`src/rtl/uart_tx_scheduler_pkg.sv`:
```
// Shared definitions for the UART transmit scheduler.
//   - state_e     : scheduler FSM states
//   - NB_STATE    : width of the state encoding
//   - NB_DATA_DEF : default payload bits per UART frame
//   - N_BYTES_DEF : default bytes per message
package uart_tx_scheduler_pkg;

    localparam int NB_STATE    = 2;
    localparam int NB_DATA_DEF = 8;
    localparam int N_BYTES_DEF = 4;

    typedef enum logic [NB_STATE-1:0] {
        ST_IDLE  = 2'd0,
        ST_START = 2'd1,
        ST_WAIT  = 2'd2,
        ST_DONE  = 2'd3
    } state_e;

endpackage

```
`src/rtl/uart_tx_scheduler_rr_arbiter.sv`:
```
// Combinational round-robin arbiter.
// The search starts one past the previous winner and wraps, so the requester
// that won last time has the lowest priority on the next decision.
// Ports:
//   req_i        in  N_REQ   request vector
//   last_grant_i in  NB_REQ  index of the previous winner
//   grant_o      out NB_REQ  index of the winner (valid when any_req_o)
//   any_req_o    out 1       at least one request is active
module rr_arbiter #(
    parameter int N_REQ  = 2,
    parameter int NB_REQ = 1
) (
    input  logic [N_REQ-1:0]  req_i,
    input  logic [NB_REQ-1:0] last_grant_i,
    output logic [NB_REQ-1:0] grant_o,
    output logic              any_req_o
);

    int idx;

    // Walk from the farthest candidate to the nearest one so that the nearest
    // active requester (after last_grant) is the one left in grant_o.
    always_comb begin
        grant_o   = '0;
        any_req_o = |req_i;
        idx       = 0;
        for (int k = N_REQ; k >= 1; k--) begin
            idx = int'(last_grant_i) + k;
            if (idx >= N_REQ) begin
                idx = idx - N_REQ;
            end
            if (req_i[idx]) begin
                grant_o = NB_REQ'(idx);
            end
        end
    end

endmodule

```
`src/rtl/uart_tx_scheduler.sv`:
```
// Round-robin scheduler that shares one UART transmitter among N_REQ
// requesters. A granted message of N_BYTES bytes is sent LSB byte first, one
// frame per byte; each byte holds o_tx_start for START_HOLD cycles and then
// waits for a rising edge on i_tx_done, aborting after TIMEOUT cycles.
// Ports:
//   i_clock      in  1                       system clock
//   i_reset_n    in  1                       asynchronous reset, active low
//   i_req_valid  in  N_REQ                   requester k has a message
//   i_req_data   in  N_REQ*N_BYTES*NB_DATA   message k in slice k, byte 0 in LSBs
//   o_req_ready  out N_REQ                   one-cycle pulse: message k captured
//   o_tx_start   out 1                       uart_tx start
//   o_tx_data    out NB_DATA                 uart_tx data, valid while o_tx_start
//   i_tx_done    in  1                       uart_tx done flag
//   o_busy       out 1                       scheduler not idle
//   o_msg_done   out 1                       one-cycle pulse: message complete
//   o_msg_src    out NB_REQ                  current/last granted requester
//   o_error      out 1                       one-cycle pulse: done timeout abort
module uart_tx_scheduler
    import uart_tx_scheduler_pkg::*;
#(
    parameter int NB_DATA     = NB_DATA_DEF,
    parameter int N_BYTES     = N_BYTES_DEF,
    parameter int NB_BYTE_CNT = 2,
    parameter int N_REQ       = 2,
    parameter int NB_REQ      = 1,
    parameter int START_HOLD  = 16,
    parameter int TIMEOUT     = 4096,
    parameter int NB_TIMEOUT  = 12
) (
    input  logic                             i_clock,
    input  logic                             i_reset_n,
    input  logic [N_REQ-1:0]                 i_req_valid,
    input  logic [N_REQ*N_BYTES*NB_DATA-1:0] i_req_data,
    output logic [N_REQ-1:0]                 o_req_ready,
    output logic                             o_tx_start,
    output logic [NB_DATA-1:0]               o_tx_data,
    input  logic                             i_tx_done,
    output logic                             o_busy,
    output logic                             o_msg_done,
    output logic [NB_REQ-1:0]                o_msg_src,
    output logic                             o_error
);

    localparam int MSG_W   = N_BYTES * NB_DATA;
    localparam int NB_HOLD = (START_HOLD > 1) ? $clog2(START_HOLD) : 1;

    localparam logic [NB_HOLD-1:0]     HOLD_LAST = NB_HOLD'(START_HOLD - 1);
    localparam logic [NB_TIMEOUT-1:0]  TO_LAST   = NB_TIMEOUT'(TIMEOUT - 1);
    localparam logic [NB_BYTE_CNT-1:0] BYTE_LAST = NB_BYTE_CNT'(N_BYTES - 1);

    state_e                  state_q,      state_d;
    logic [MSG_W-1:0]        shift_q,      shift_d;
    logic [NB_BYTE_CNT-1:0]  byte_cnt_q,   byte_cnt_d;
    logic [NB_HOLD-1:0]      hold_cnt_q,   hold_cnt_d;
    logic [NB_TIMEOUT-1:0]   timeout_q,    timeout_d;
    logic [NB_REQ-1:0]       last_grant_q, last_grant_d;
    logic [NB_REQ-1:0]       src_q,        src_d;
    logic [N_REQ-1:0]        ready_q,      ready_d;
    logic                    error_q,      error_d;
    logic                    done_q;

    logic [NB_REQ-1:0]       grant;
    logic                    any_req;
    logic                    done_rise;
    logic [MSG_W-1:0]        msg_slice [N_REQ];

    for (genvar gi = 0; gi < N_REQ; gi++) begin : g_slice
        assign msg_slice[gi] = i_req_data[gi*MSG_W +: MSG_W];
    end

    rr_arbiter #(
        .N_REQ  (N_REQ),
        .NB_REQ (NB_REQ)
    ) u_arb (
        .req_i        (i_req_valid),
        .last_grant_i (last_grant_q),
        .grant_o      (grant),
        .any_req_o    (any_req)
    );

    // Only a low-to-high transition counts, so a done level left over from
    // the previous frame cannot advance the byte.
    assign done_rise = i_tx_done & ~done_q;

    always_comb begin
        state_d      = state_q;
        shift_d      = shift_q;
        byte_cnt_d   = byte_cnt_q;
        hold_cnt_d   = hold_cnt_q;
        timeout_d    = timeout_q;
        last_grant_d = last_grant_q;
        src_d        = src_q;
        ready_d      = '0;
        error_d      = 1'b0;

        case (state_q)
            ST_IDLE: begin
                if (any_req) begin
                    shift_d        = msg_slice[grant];
                    last_grant_d   = grant;
                    src_d          = grant;
                    byte_cnt_d     = '0;
                    hold_cnt_d     = '0;
                    ready_d[grant] = 1'b1;
                    state_d        = ST_START;
                end
            end
            ST_START: begin
                if (hold_cnt_q == HOLD_LAST) begin
                    timeout_d = '0;
                    state_d   = ST_WAIT;
                end else begin
                    hold_cnt_d = hold_cnt_q + 1'b1;
                end
            end
            ST_WAIT: begin
                // A rise on the final cycle wins over the timeout.
                if (done_rise) begin
                    if (byte_cnt_q == BYTE_LAST) begin
                        state_d = ST_DONE;
                    end else begin
                        shift_d    = shift_q >> NB_DATA;
                        byte_cnt_d = byte_cnt_q + 1'b1;
                        hold_cnt_d = '0;
                        state_d    = ST_START;
                    end
                end else if (timeout_q == TO_LAST) begin
                    error_d = 1'b1;
                    state_d = ST_IDLE;
                end else begin
                    timeout_d = timeout_q + 1'b1;
                end
            end
            ST_DONE: begin
                state_d = ST_IDLE;
            end
            default: begin
                state_d = ST_IDLE;
            end
        endcase
    end

    always_ff @(posedge i_clock or negedge i_reset_n) begin
        if (!i_reset_n) begin
            state_q      <= ST_IDLE;
            shift_q      <= '0;
            byte_cnt_q   <= '0;
            hold_cnt_q   <= '0;
            timeout_q    <= '0;
            last_grant_q <= NB_REQ'(N_REQ - 1);
            src_q        <= '0;
            ready_q      <= '0;
            error_q      <= 1'b0;
            done_q       <= 1'b0;
        end else begin
            state_q      <= state_d;
            shift_q      <= shift_d;
            byte_cnt_q   <= byte_cnt_d;
            hold_cnt_q   <= hold_cnt_d;
            timeout_q    <= timeout_d;
            last_grant_q <= last_grant_d;
            src_q        <= src_d;
            ready_q      <= ready_d;
            error_q      <= error_d;
            done_q       <= i_tx_done;
        end
    end

    // Decoded straight from the state register so an asynchronous reset
    // clears them immediately; data is forced to zero outside START.
    assign o_tx_start  = (state_q == ST_START);
    assign o_tx_data   = o_tx_start ? shift_q[NB_DATA-1:0] : '0;
    assign o_busy      = (state_q != ST_IDLE);
    assign o_msg_done  = (state_q == ST_DONE);
    assign o_msg_src   = src_q;
    assign o_req_ready = ready_q;
    assign o_error     = error_q;

endmodule
```
`config.mk`:
```
export PLATFORM = ihp-sg13g2
export DESIGN_NAME = uart_tx_scheduler
export DESIGN_NICKNAME = d
export VERILOG_FILES = /design/src/rtl/uart_tx_scheduler_pkg.sv /design/src/rtl/uart_tx_scheduler_rr_arbiter.sv /design/src/rtl/uart_tx_scheduler.sv
export SDC_FILE = /design/constraint.sdc
export NUM_CORES = 1
export LEC_CHECK = 0
export BUFFER_PORTS_ARGS = -buffer_cell sg13g2_buf_2
export CORE_MARGIN = 25
export CORE_UTILIZATION = 33
export DETAILED_ROUTE_END_ITERATION = 16
export MAX_ROUTING_LAYER = Metal4
export PLACE_DENSITY = 0.62
export SYNTH_ARGS = -nofsm -noshare
export SYNTH_HDL_FRONTEND = slang
export SYNTH_HIERARCHICAL = 1
export SYNTH_SLANG_ARGS = --single-unit
export TNS_END_PERCENT = 10
```
`constraint.sdc`:
```
create_clock -name i_clock -period 2.1 [get_ports i_clock]
set_clock_uncertainty 0.1 [all_clocks]
set_input_delay 0.105 -clock i_clock [delete_from_list [all_inputs] [get_ports i_clock]]
set_output_delay 0.105 -clock i_clock [all_outputs]
set_load 0.02 [all_outputs]
```
`ihp-sg13g2_excerpts/config.mk`:
```
# From ihp-sg13g2/config.mk (excerpt)
# The design's config.mk overrides what is set with ?=.
export DONT_USE_CELLS += \
sg13g2_lgcp_1 \
sg13g2_sighold \
sg13g2_slgcp_1 \
sg13g2_dfrbp_2
export CORE_MARGIN ?= 17.5
export PLACE_DENSITY ?= 0.65
export MIN_ROUTING_LAYER    ?= Metal2
export MAX_ROUTING_LAYER    ?= Metal5
```
`ihp-sg13g2_excerpts/tech.lef`:
```
# From ihp-sg13g2/lef/sg13g2_tech.lef (excerpt)
LAYER Metal2
  TYPE ROUTING ;
  DIRECTION VERTICAL ;
  PITCH 0.48 ;
  WIDTH 0.20 ;
END Metal2
LAYER Metal3
  TYPE ROUTING ;
  DIRECTION HORIZONTAL ;
  PITCH 0.42 ;
  WIDTH 0.20 ;
END Metal3
LAYER Metal4
  TYPE ROUTING ;
  DIRECTION VERTICAL ;
  PITCH 0.48 ;
  WIDTH 0.20 ;
END Metal4
LAYER Metal5
  TYPE ROUTING ;
  DIRECTION HORIZONTAL ;
  PITCH 0.42 ;
  WIDTH 0.20 ;
END Metal5
# From ihp-sg13g2/lef/sg13g2_stdcell.lef (excerpt)
SITE CoreSite
  CLASS CORE ;
  SIZE 0.48 BY 3.78 ;
END CoreSite
```
`ihp-sg13g2_excerpts/setRC.tcl`:
```
# From ihp-sg13g2/setRC.tcl (excerpt)
# kohm/um and pF/um, for estimates until the routed wires are extracted.
set_layer_rc -layer Metal2 -resistance 2.53519E-03 -capacitance 1.69121E-04
set_layer_rc -layer Metal3 -resistance 1.54329E-03 -capacitance 1.82832E-04
set_layer_rc -layer Metal4 -resistance 6.31424E-04 -capacitance 1.66454E-04
set_layer_rc -layer Metal5 -resistance 6.84051E-04 -capacitance 8.57431E-05
set_wire_rc -signal -resistance 2.07259E-03 -capacitance 1.73072E-04
set_wire_rc -clock -resistance 2.48603E-03 -capacitance 1.44812E-04
```
`ihp-sg13g2_excerpts/cells.lib`:
```
/* Excerpt of the cell library that the flow read, with its values unchanged. It holds, for a
   selection of cell families, the type with the most total area after synthesis. Some cells of the
   worst setup path after synthesis are included. Some of that path's arcs have their delay table,
   in full. Of an arc's conditions, only those that set its delay on the path are kept. The other
   tables are samples, cut to their first index points. Other cells, attributes and tables are
   omitted. */
/* ihp-sg13g2/lib/sg13g2_stdcell_typ_1p20V_25C.lib */
library (sg13g2_stdcell_typ_1p20V_25C) {
  delay_model : table_lookup;
  capacitive_load_unit (1,pf);
  leakage_power_unit : "1pW";
  time_unit : "1ns";
  voltage_unit : "1V";
  nom_temperature : 25;
  nom_voltage : 1.2;
  operating_conditions (sg13g2_stdcell_typ_1p20V_25C) {
    process : 1;
    temperature : 25;
    voltage : 1.2;
  }
  lu_table_template (TIMING_DELAY_7x7ds1) {
    variable_1 : input_net_transition;
    variable_2 : total_output_net_capacitance;
  }
  power_lut_template (passive_POWER_7x1ds1) {
    variable_1 : input_transition_time;
  }
  cell (sg13g2_a21oi_1) {
    area : 9.072;
    cell_leakage_power : 114.477;
    pin (Y) {
      direction : "output";
      function : "!((A1*A2)+B1)";
    }
    pin (A1) {
      direction : "input";
      capacitance : 0.00301392;
    }
    pin (A2) {
      direction : "input";
      capacitance : 0.00304949;
    }
    pin (B1) {
      direction : "input";
      capacitance : 0.00287829;
    }
  }
  cell (sg13g2_dfrbpq_1) {
    area : 48.9888;
    cell_leakage_power : 510.516;
    pin (Q) {
      direction : "output";
      function : "IQ";
    }
    pin (CLK) {
      direction : "input";
      capacitance : 0.00276968;
      internal_power () {
        rise_power (passive_POWER_7x1ds1) {
          index_1 ("0.0186, 0.0966");
          values ( \
            "0.0110468, 0.0106605" \
          );
        }
      }
    }
    pin (D) {
      direction : "input";
      capacitance : 0.00141962;
    }
    pin (RESET_B) {
      direction : "input";
      capacitance : 0.00508666;
    }
    ff (IQ,IQN) {
      clear : "RESET_B'";
      clocked_on : "CLK";
      next_state : "D";
    }
  }
  cell (sg13g2_mux2_1) {
    area : 18.144;
    cell_leakage_power : 246.339;
    pin (X) {
      direction : "output";
      function : "(!S*A0)+(S*A1)";
      timing () {
        related_pin : "S";
        timing_sense : negative_unate;
        timing_type : combinational;
        when : "(A0 * !A1)";
        cell_fall (TIMING_DELAY_7x7ds1) {
          index_1 ("0.0186, 0.0966, 0.174, 0.3294, 0.6408, 1.263, 2.5074");
          index_2 ("0.001, 0.0234, 0.039, 0.0648, 0.108, 0.18, 0.3");
          values ( \
            "0.138607, 0.204684, 0.240811, 0.299048, 0.395457, 0.555442, 0.821987", \
            "0.171992, 0.237997, 0.274246, 0.332492, 0.428918, 0.58914, 0.855724", \
            "0.193266, 0.259153, 0.295551, 0.353757, 0.450214, 0.610351, 0.876965", \
            "0.223782, 0.289763, 0.326061, 0.384371, 0.480781, 0.640974, 0.90745", \
            "0.268417, 0.334422, 0.370815, 0.429111, 0.525507, 0.685743, 0.952196", \
            "0.330238, 0.396961, 0.433315, 0.491585, 0.588106, 0.748273, 1.01484", \
            "0.412935, 0.481315, 0.517845, 0.576458, 0.672935, 0.833431, 1.0999" \
          );
        }
      }
    }
    pin (A0) {
      direction : "input";
      capacitance : 0.00278055;
    }
    pin (A1) {
      direction : "input";
      capacitance : 0.00288461;
    }
    pin (S) {
      direction : "input";
      capacitance : 0.00505031;
    }
  }
  cell (sg13g2_nand3b_1) {
    area : 12.7008;
    pin (Y) {
      direction : "output";
      function : "!(!A_N*B*C)";
      timing () {
        related_pin : "C";
        timing_sense : negative_unate;
        timing_type : combinational;
        cell_fall (TIMING_DELAY_7x7ds1) {
          index_1 ("0.0186, 0.0966, 0.174, 0.3294, 0.6408, 1.263, 2.5074");
          index_2 ("0.001, 0.0234, 0.039, 0.0648, 0.108, 0.18, 0.3");
          values ( \
            "0.0602347, 0.196311, 0.289526, 0.443685, 0.701302, 1.13078, 1.84671", \
            "0.0852217, 0.226951, 0.320666, 0.475036, 0.733121, 1.16292, 1.87931", \
            "0.10193, 0.253028, 0.347963, 0.502714, 0.761096, 1.19073, 1.90678", \
            "0.125252, 0.297875, 0.3982, 0.556315, 0.81563, 1.24579, 1.96327", \
            "0.156048, 0.372453, 0.48493, 0.655241, 0.923731, 1.35708, 2.07363", \
            "0.194118, 0.488339, 0.623842, 0.820704, 1.115, 1.57035, 2.29791", \
            "0.252543, 0.653643, 0.835225, 1.07949, 1.42691, 1.93549, 2.71271" \
          );
        }
      }
    }
    pin (A_N) {
      direction : "input";
      capacitance : 0.00222256;
    }
    pin (B) {
      direction : "input";
      capacitance : 0.00297309;
    }
    pin (C) {
      direction : "input";
      capacitance : 0.00298984;
    }
  }
  cell (sg13g2_nor2b_1) {
    area : 9.072;
    cell_leakage_power : 130.258;
    pin (Y) {
      direction : "output";
      function : "!(A+!B_N)";
    }
    pin (A) {
      direction : "input";
      capacitance : 0.00292348;
    }
    pin (B_N) {
      direction : "input";
      capacitance : 0.00226593;
    }
  }
  cell (sg13g2_o21ai_1) {
    area : 9.072;
    cell_leakage_power : 126.64;
    pin (Y) {
      direction : "output";
      function : "!((A1+A2)*B1)";
      timing () {
        related_pin : "A2";
        timing_sense : negative_unate;
        timing_type : combinational;
        cell_rise (TIMING_DELAY_7x7ds1) {
          index_1 ("0.0186, 0.0966, 0.174, 0.3294, 0.6408, 1.263, 2.5074");
          index_2 ("0.001, 0.0234, 0.039, 0.0648, 0.108, 0.18, 0.3");
          values ( \
            "0.0584838, 0.216364, 0.323736, 0.501108, 0.797254, 1.29094, 2.11355", \
            "0.0878974, 0.251992, 0.359716, 0.537206, 0.834034, 1.32767, 2.1505", \
            "0.108542, 0.286795, 0.394957, 0.572486, 0.869307, 1.3633, 2.186", \
            "0.138326, 0.351492, 0.466028, 0.646014, 0.942668, 1.43697, 2.25916", \
            "0.182284, 0.454787, 0.590403, 0.787454, 1.09313, 1.58775, 2.4096", \
            "0.246029, 0.602823, 0.773941, 1.01491, 1.36082, 1.8818, 2.7062", \
            "0.341258, 0.812032, 1.03885, 1.34698, 1.78162, 2.39048, 3.28783" \
          );
        }
      }
    }
    pin (A1) {
      direction : "input";
      capacitance : 0.00337155;
    }
    pin (A2) {
      direction : "input";
      capacitance : 0.0033406;
    }
    pin (B1) {
      direction : "input";
      capacitance : 0.00320963;
    }
  }
}
```
Yosys cells after proc, flatten, opt, wreduce, memory -nomap -nowiden
Cells that the tools add are included.
{ "op_classes": {"add_sub_neg": 7, "mux": 44, "reduce_logical": 12, "div": 0, "magnitude_cmp": 7, "bitwise": 3, "n_mul": 0, "n_shift": 0, "eq_ne": 14} }
{ "ops": {"columns": ["op", "count"], "rows": [
  ["two-way mux 32 bit", 8],
  [">= comparator 32 x 3 -> 1 bit, second input constant", 2],
  ["< comparator 32 x 3 -> 1 bit, second input constant", 2],
  ["case mux 32 bit (2 select lines)", 1],
  ["subtractor 32 x 3 -> 32 bit, second input constant", 2],
  ["two-way mux 12 bit", 3],
  ["case mux 12 bit (2 select lines)", 1],
  ["two-way mux 2 bit", 10],
  ["two-way mux 4 bit", 4],
  ["adder 12 x 1 -> 12 bit, second input constant", 1],
  ["equality test 12 bit, second input constant", 1],
  ["two-way mux 1 bit", 12],
  ["!= test 2 bit, second input constant", 6],
  ["case mux 4 bit (3 select lines)", 1],
  ["two-way mux 8 bit", 1],
  ["case mux 2 bit (4 select lines)", 1],
  ["AND reduction 4 bit", 2],
  ["equality test 2 bit, second input constant", 3],
  ["nonzero test 2 bit", 3],
  ["AND reduction 5 bit", 1],
  ["adder 4 x 1 -> 4 bit, second input constant", 1],
  ["equality test 4 bit, second input constant", 1],
  ["case mux 2 bit (2 select lines)", 1],
  ["adder 1 x 2 -> 3 bit, second input constant", 1],
  ["other kinds (18)", 18]
]} }
{ "totals": {"romBits": 0, "word_cells": 97, "in_bits": 69, "ramBits": 0, "mem_count": 0, "latch_bits": 0, "output_inout_bits": 15, "reg_bits": 58} }

Depth between registers and ports, before layout
{ "logic_depth": {"ltp_word": 14, "depth_mapped": 8, "mapped_depth_nobuf": 6} }

Cells and area by module
Netlist, hierarchy kept.
{ "by_module_without_submodules": {"columns": ["module", "n_inst", "cells_per_inst", "area_per_inst_um2", "seq_area_each_um2"], "rows": [
  ["uart_tx_scheduler", 1, 371, 6101.5, 2841.4],
  ["rr_arbiter", 1, 3, 23.6, 0.0]
]} }

Worst setup path before layout
OpenSTA, ideal clock, no wires.
{ "synth_timing": {"path_type": "flip-flop to flip-flop", "startpoint": "register state_q[1]", "endpoint": "register shift_q[10]", "setup_time_ps": 122, "synth_period_minus_slack_ps": 1179, "path_slack_ps": 921, "t_required_ps": 1878, "arrival_ps": 957, "n_path_buf": 3, "path_stages_with_launch": 8, "path_cell_list": "dfrbpq_1 -> buf_8 -> nand3b_1 -> o21ai_1 -> nor2b_2 -> buf_8 -> buf_16 -> mux2_1"} }
{ "synth_between": {"elab_chain_cells": 3, "word_cells_on_any_way": 8, "classes_between": "eq/ne (4); mux (1); reduce/logical (3)"} }
{ "synth_lines": {"columns": ["item", "line", "text"], "rows": [
  ["start, declared", "uart_tx_scheduler.sv:51", "state_e state_q, state_d;"],
  ["start signal, assigned", "uart_tx_scheduler.sv:156", "state_q <= state_d;"],
  ["equality test 2 bit / zero test 2 bit (equally long branches)", "uart_tx_scheduler.sv:96", "case (state_q)"],
  ["!= test 2 bit (no source line) / nonzero test 2 bit (equally long branches)", null, null],
  ["AND reduction 4 bit (no source line)", null, null],
  ["end signal, assigned", "uart_tx_scheduler.sv:157", "shift_q <= shift_d;"],
  ["end, declared", "uart_tx_scheduler.sv:52", "logic [MSG_W-1:0] shift_q, shift_d;"]
]} }
Several ways; a longest one is shown, not always the timed one.
A chain may end at the register's enable or synchronous reset.

Worst setup path in the final report
{ "layout_timing": {"startpoint": "register last_grant_q", "endpoint": "register shift_q[25]"} }
{ "layout_between": {"elab_chain_cells": 14, "word_cells_on_any_way": 22, "classes_between": "add/sub (4); order compare (2); mux (15); bitwise (1)"} }
{ "layout_lines": {"columns": ["item", "line", "text"], "rows": [
  ["start, declared", "uart_tx_scheduler.sv:56", "logic [NB_REQ-1:0] last_grant_q, last_grant_d;"],
  ["start signal, assigned", "uart_tx_scheduler.sv:150", "last_grant_q <= NB_REQ'(N_REQ - 1);"],
  ["start signal, assigned", "uart_tx_scheduler.sv:161", "last_grant_q <= last_grant_d;"],
  ["adder 1 x 2 -> 3 bit", "uart_tx_scheduler_rr_arbiter.sv:28", "idx = int'(last_grant_i) + k;"],
  ["subtractor 32 x 3 -> 32 bit / >= comparator 32 x 3 -> 1 bit (equally long branches)", "uart_tx_scheduler_rr_arbiter.sv:30, uart_tx_scheduler_rr_arbiter.sv:29", null],
  ["two-way mux 32 bit", "uart_tx_scheduler_rr_arbiter.sv:29", "if (idx >= N_REQ) begin"],
  ["two-way mux 1 bit (implied by the code) (3 in a row)", "uart_tx_scheduler_rr_arbiter.sv:32", "if (req_i[idx]) begin"],
  ["two-way mux 1 bit", "uart_tx_scheduler_rr_arbiter.sv:32", null],
  ["two-way mux 1 bit *", "uart_tx_scheduler_rr_arbiter.sv:32", null],
  ["via grant", "uart_tx_scheduler.sv:62", "logic [NB_REQ-1:0] grant;"],
  ["inverter 1 -> 2 bit (implied by the code) *", "uart_tx_scheduler.sv:99", "shift_d = msg_slice[grant];"],
  ["two-way mux 32 bit (implied by the code) * (3 in a row)", "uart_tx_scheduler.sv:99", null],
  ["two-way mux 32 bit *", "uart_tx_scheduler.sv:98", "if (any_req) begin"],
  ["case mux 32 bit (2 select lines) *", "uart_tx_scheduler.sv:96", null]
]} }
Mark *: on every way through the listed nets, which the timed path passes. The rest lies on a longest branch. The select of a mux whose other input is x is not followed.

The excerpt's cells in the synthesized netlist
{ "synth_cells_by_type": {"columns": ["cell_type", "count", "area_um2"], "rows": [
  ["dfrbpq_1", 58, 2841.4],
  ["mux2_1", 34, 616.9],
  ["o21ai_1", 43, 390.1],
  ["a21oi_1", 34, 308.4],
  ["nor2b_1", 23, 208.7],
  ["nand3b_1", 3, 38.1],
  ["types not in the excerpt (22)", 179, 1721.5],
  ["all cells", 374, 6125.1]
]} }

Slew, load and delay along the worst setup path after synthesis
OpenSTA, ideal clock, no wires.
{ "synth_launch": {"path_type": "flip-flop to flip-flop", "launch_clock_arrival_ns": 0.0000} }
{ "synth_path_arcs": {"columns": ["cell_type", "pins", "edge_in_out", "input_transition_ns", "output_load_pF", "cell_delay_ns", "out_arrival_ns"], "rows": [
  ["dfrbpq_1", "CLK to Q", "rise to rise", 0.0000, 0.0087, 0.1698, 0.1698],
  ["buf_8", "A to X", "rise to rise", 0.0467, 0.0295, 0.0807, 0.2505],
  ["nand3b_1", "C to Y", "rise to fall", 0.0294, 0.0060, 0.0941, 0.3446],
  ["o21ai_1", "A2 to Y", "fall to rise", 0.0768, 0.0086, 0.1359, 0.4805],
  ["nor2b_2", "B_N to Y", "rise to rise", 0.1266, 0.0087, 0.1492, 0.6297],
  ["buf_8", "A to X", "rise to rise", 0.0562, 0.0724, 0.1022, 0.7319],
  ["buf_16", "A to X", "rise to rise", 0.0502, 0.0510, 0.0812, 0.8131],
  ["mux2_1", "S to X", "rise to fall", 0.0280, 0.0014, 0.1439, 0.9570]
]} }
{ "synth_capture": {"arrival_ns": 0.9570, "t_required_ns": 1.8781, "path_slack_ns": 0.9211} }

==> out/qor.yml <==
detailed_routing:
  drt-total-wl_um: 12800
  routed_via_density: 5.69
  wl_per_cell_um: 24.8
  drc_errors: 0
  drtIter0Drc: 112
  drtPass1Iterations: 4
  vias: 2925
  drtAntennaViolNets: 0
cts:
  cts_tree: "built"
  cts.sinks: 58
  postCtsSetupRepairBufs: 0
  cts_htree_levels: 4
  cts_made_buffers: 17
  ctsRootBufferMaster: "buf_4"
  cts.repair.resized: 0
  clk_path_buf_depth: 2
  clk_latency_ns: 0.33
  path_clk_slew_ns: 0.03
worst_setup_path:
  cpPeakStageDelay_ns: 0.38
  start_kind: "flip-flop"
  cp_common_cell: "buf_2"
  crit_slowest_cell: "dlygate4sd3_1"
  path_cells: "inv_1 -> a21oi_1 -> buf_2 -> buf_2 -> mux2_1 -> dlygate4sd3_1 -> nand3_1 -> o21ai_1"
  arrival_ns: 1.82
  critical_path_class: "reg2reg"
  worstSetupEndpointType: "flip-flop"
  cp_max_fo: 7
  critical_path_required_ns: 2.21
yosys:
  synthMuxAreaShare: 0.117
  avgSynthCellArea_um2: 16.4
  ys_types: 28
  synth_top_area_share: 0.464
  syn_nets: 443
  synth_comb_area_leader: "simple AND/OR/NAND/NOR gates"
  yosysWarnings: 4
  synth-simple-area-share: 0.193
  syn_inst: 374
  ys_seq_area_frac: 0.464
  synth_compound_area_frac: 0.137
  synth_area_leaders: "dfrbpq_1 46%, mux2_1 10%, o21ai_1 6.4%, a21oi_1 5.0%, nor2b_1 3.4%"
  synth_xor_area_frac: 0
  yosys.area.top_type: "dfrbpq_1"
  ys_seq_elements: 58
  synth_area_mm2: 0.00613
global_routing:
  grt_pass1_wl_um: 19800
  first_global_vias: 3082
  grt-ovfl-total: 0
  track_usage: 0.0714
  grt_max_degree: 17
  antenna_found_initial: 0
timing:
  final-hold-violation-count: 0
  finalWorstSetupSlack_ns: 0.392
  rsz0062_at_grt: "no"
  min_period_over_period: 0.813
  fin_setup_tns_ns: 0
  slew_viol_final: 0
  worst-slew-pin-transition_ns: 0.406
  finalCriticalPeriod_ns: 1.71
  drv_fanout: 1
  fmax_mhz: 586
  setup_viol: 0
  slew_headroom: 0.838
floorplanning:
  io_pins: 84
  die_y_um: 186
  rows: 35
  fp.dieArea_mm2: 0.0347
  die_width_um: 186
  start_util: 0.342
  core_mm2: 0.0179
  nWellTaps: 0
finish:
  area_delta_synth_final_pct: 23.4
  layout_common_cells: "87 x buf_2, 58 x dfrbpq_1, 43 x o21ai_1"
  final_common_cell: "buf_2"
  fin_nets: 579
  antenna_cells: 0
  drive_gt1_frac: 0.218
status:
  violations: "max-fanout violations"
  outcome: "finished with violations"
min_path:
  hold_class: "in2reg"
placement:
  dp_hpwl_um: 10300
  place.gp.congestion: 0.688
  port_buffers: 83
  pre_cts_slack_ns: 0.543
power:
  vdd.ir_drop.worst_v: 0.00867
  cellLeakagePower_nw: 689
  p_per_area_mw_per_mm2: 577
job:
  cap_violations: 0
Yosys cell counts, drive strengths merged:
cell and count:
mux2 39, nor2b 24, a221oi 3, or2 3, o21ai 43, nor2 15
buf 28, or3 2, nor3 4, nand3 18, and2 14, nand2b 5
a21oi 34, a22oi 9, nand2 28, and4 7, nand4 6, nand3b 3
dfrbpq 58, and3 1, inv 30
layer usage:
metal / up-vias / part of all wire / GRT usage / wire [um]
Metal2: 1284 / 0.54 / 0.132 / 6900
Metal5: - / 0 / - / 0
Metal3: 35 / 0.45 / 0.0799 / 5700
Metal4: 0 / 0.013 / 0 / 162
Metal1: 1606 / - / - / -
registers in the layout, summed over array words and instances, names as in the netlist:
register / flops
timeout_q: 12
hold_cnt_q: 4
byte_cnt_q: 2
last_grant_q: 1
o_msg_src: 1
state_q: 2
done_q: 1
o_req_ready: 2
o_error: 1
shift_q: 32
per-stage QoR:
stage          power, mW  area, um^2  hold WS [ns]  cells  utilization
6_report            4.36        7560        0.0217    514        0.422
4_1_cts             4.40        7530        0.0109    512        0.420
2_1_floorplan       3.18        6130        0.0372    374            -
3_3_place_gp        3.42        6810         0.115    471        0.380
5_1_grt             4.61        7560       0.00610    514        0.422
3_5_place_dp        3.45        6810         0.115    471        0.380
cell type report:
class,count,area [um^2]
clock buffers,17,392
clock inverters,6,32.7
fillers,1125,10300
inverters,30,163
multi-input cells,258,2740
flip-flops and latches,58,2840
repair buffers,145,1390
worst paths after layout:
kind                           startpoint     endpoint  slack, ns  depth (start not counted)
max                          last_grant_q  shift_q[25]       0.39                          8
max reg2reg                  last_grant_q  shift_q[25]       0.39                          8
min                        i_req_data[51]  shift_q[19]       0.02                          4
max in group asynchronous       i_reset_n   shift_q[9]       0.98                          5
min reg2reg                   shift_q[24]  shift_q[24]       0.20                          2
min in group asynchronous       i_reset_n  shift_q[26]       0.29                          2
repair_timing:
item                       CTS  global route
hold buffers                18             2
hold endpoints to repair    15             2
setup endpoints to repair    0             0
logic make-up after synthesis:
| kind of cell | after synthesis |
|---|---|
| AND/OR/NAND/NOR | 130 |
| AO/OA/AOI/OAI | 89 |
| buffers and inverters | 58 |
| multiplexers | 39 |
| flip-flops | 58 |
report_power, final:
group / switching (mW) / internal (mW) / total [mW]
clock: 0.322 / 0.581 / 0.903
sequential: 0.190 / 2.18 / 2.37
combinational: 0.526 / 0.568 / 1.09
total: 1.04 / 3.32 / 4.36
critical path, delay by kind of cell, from the launching register on:
family	cells	cell delay, ns
buf+inv	4	0.78
simple gates	1	0.05
compound gates	2	0.30
mux	1	0.18
flops	1	0.18
(Power assumes the default switching activity.)
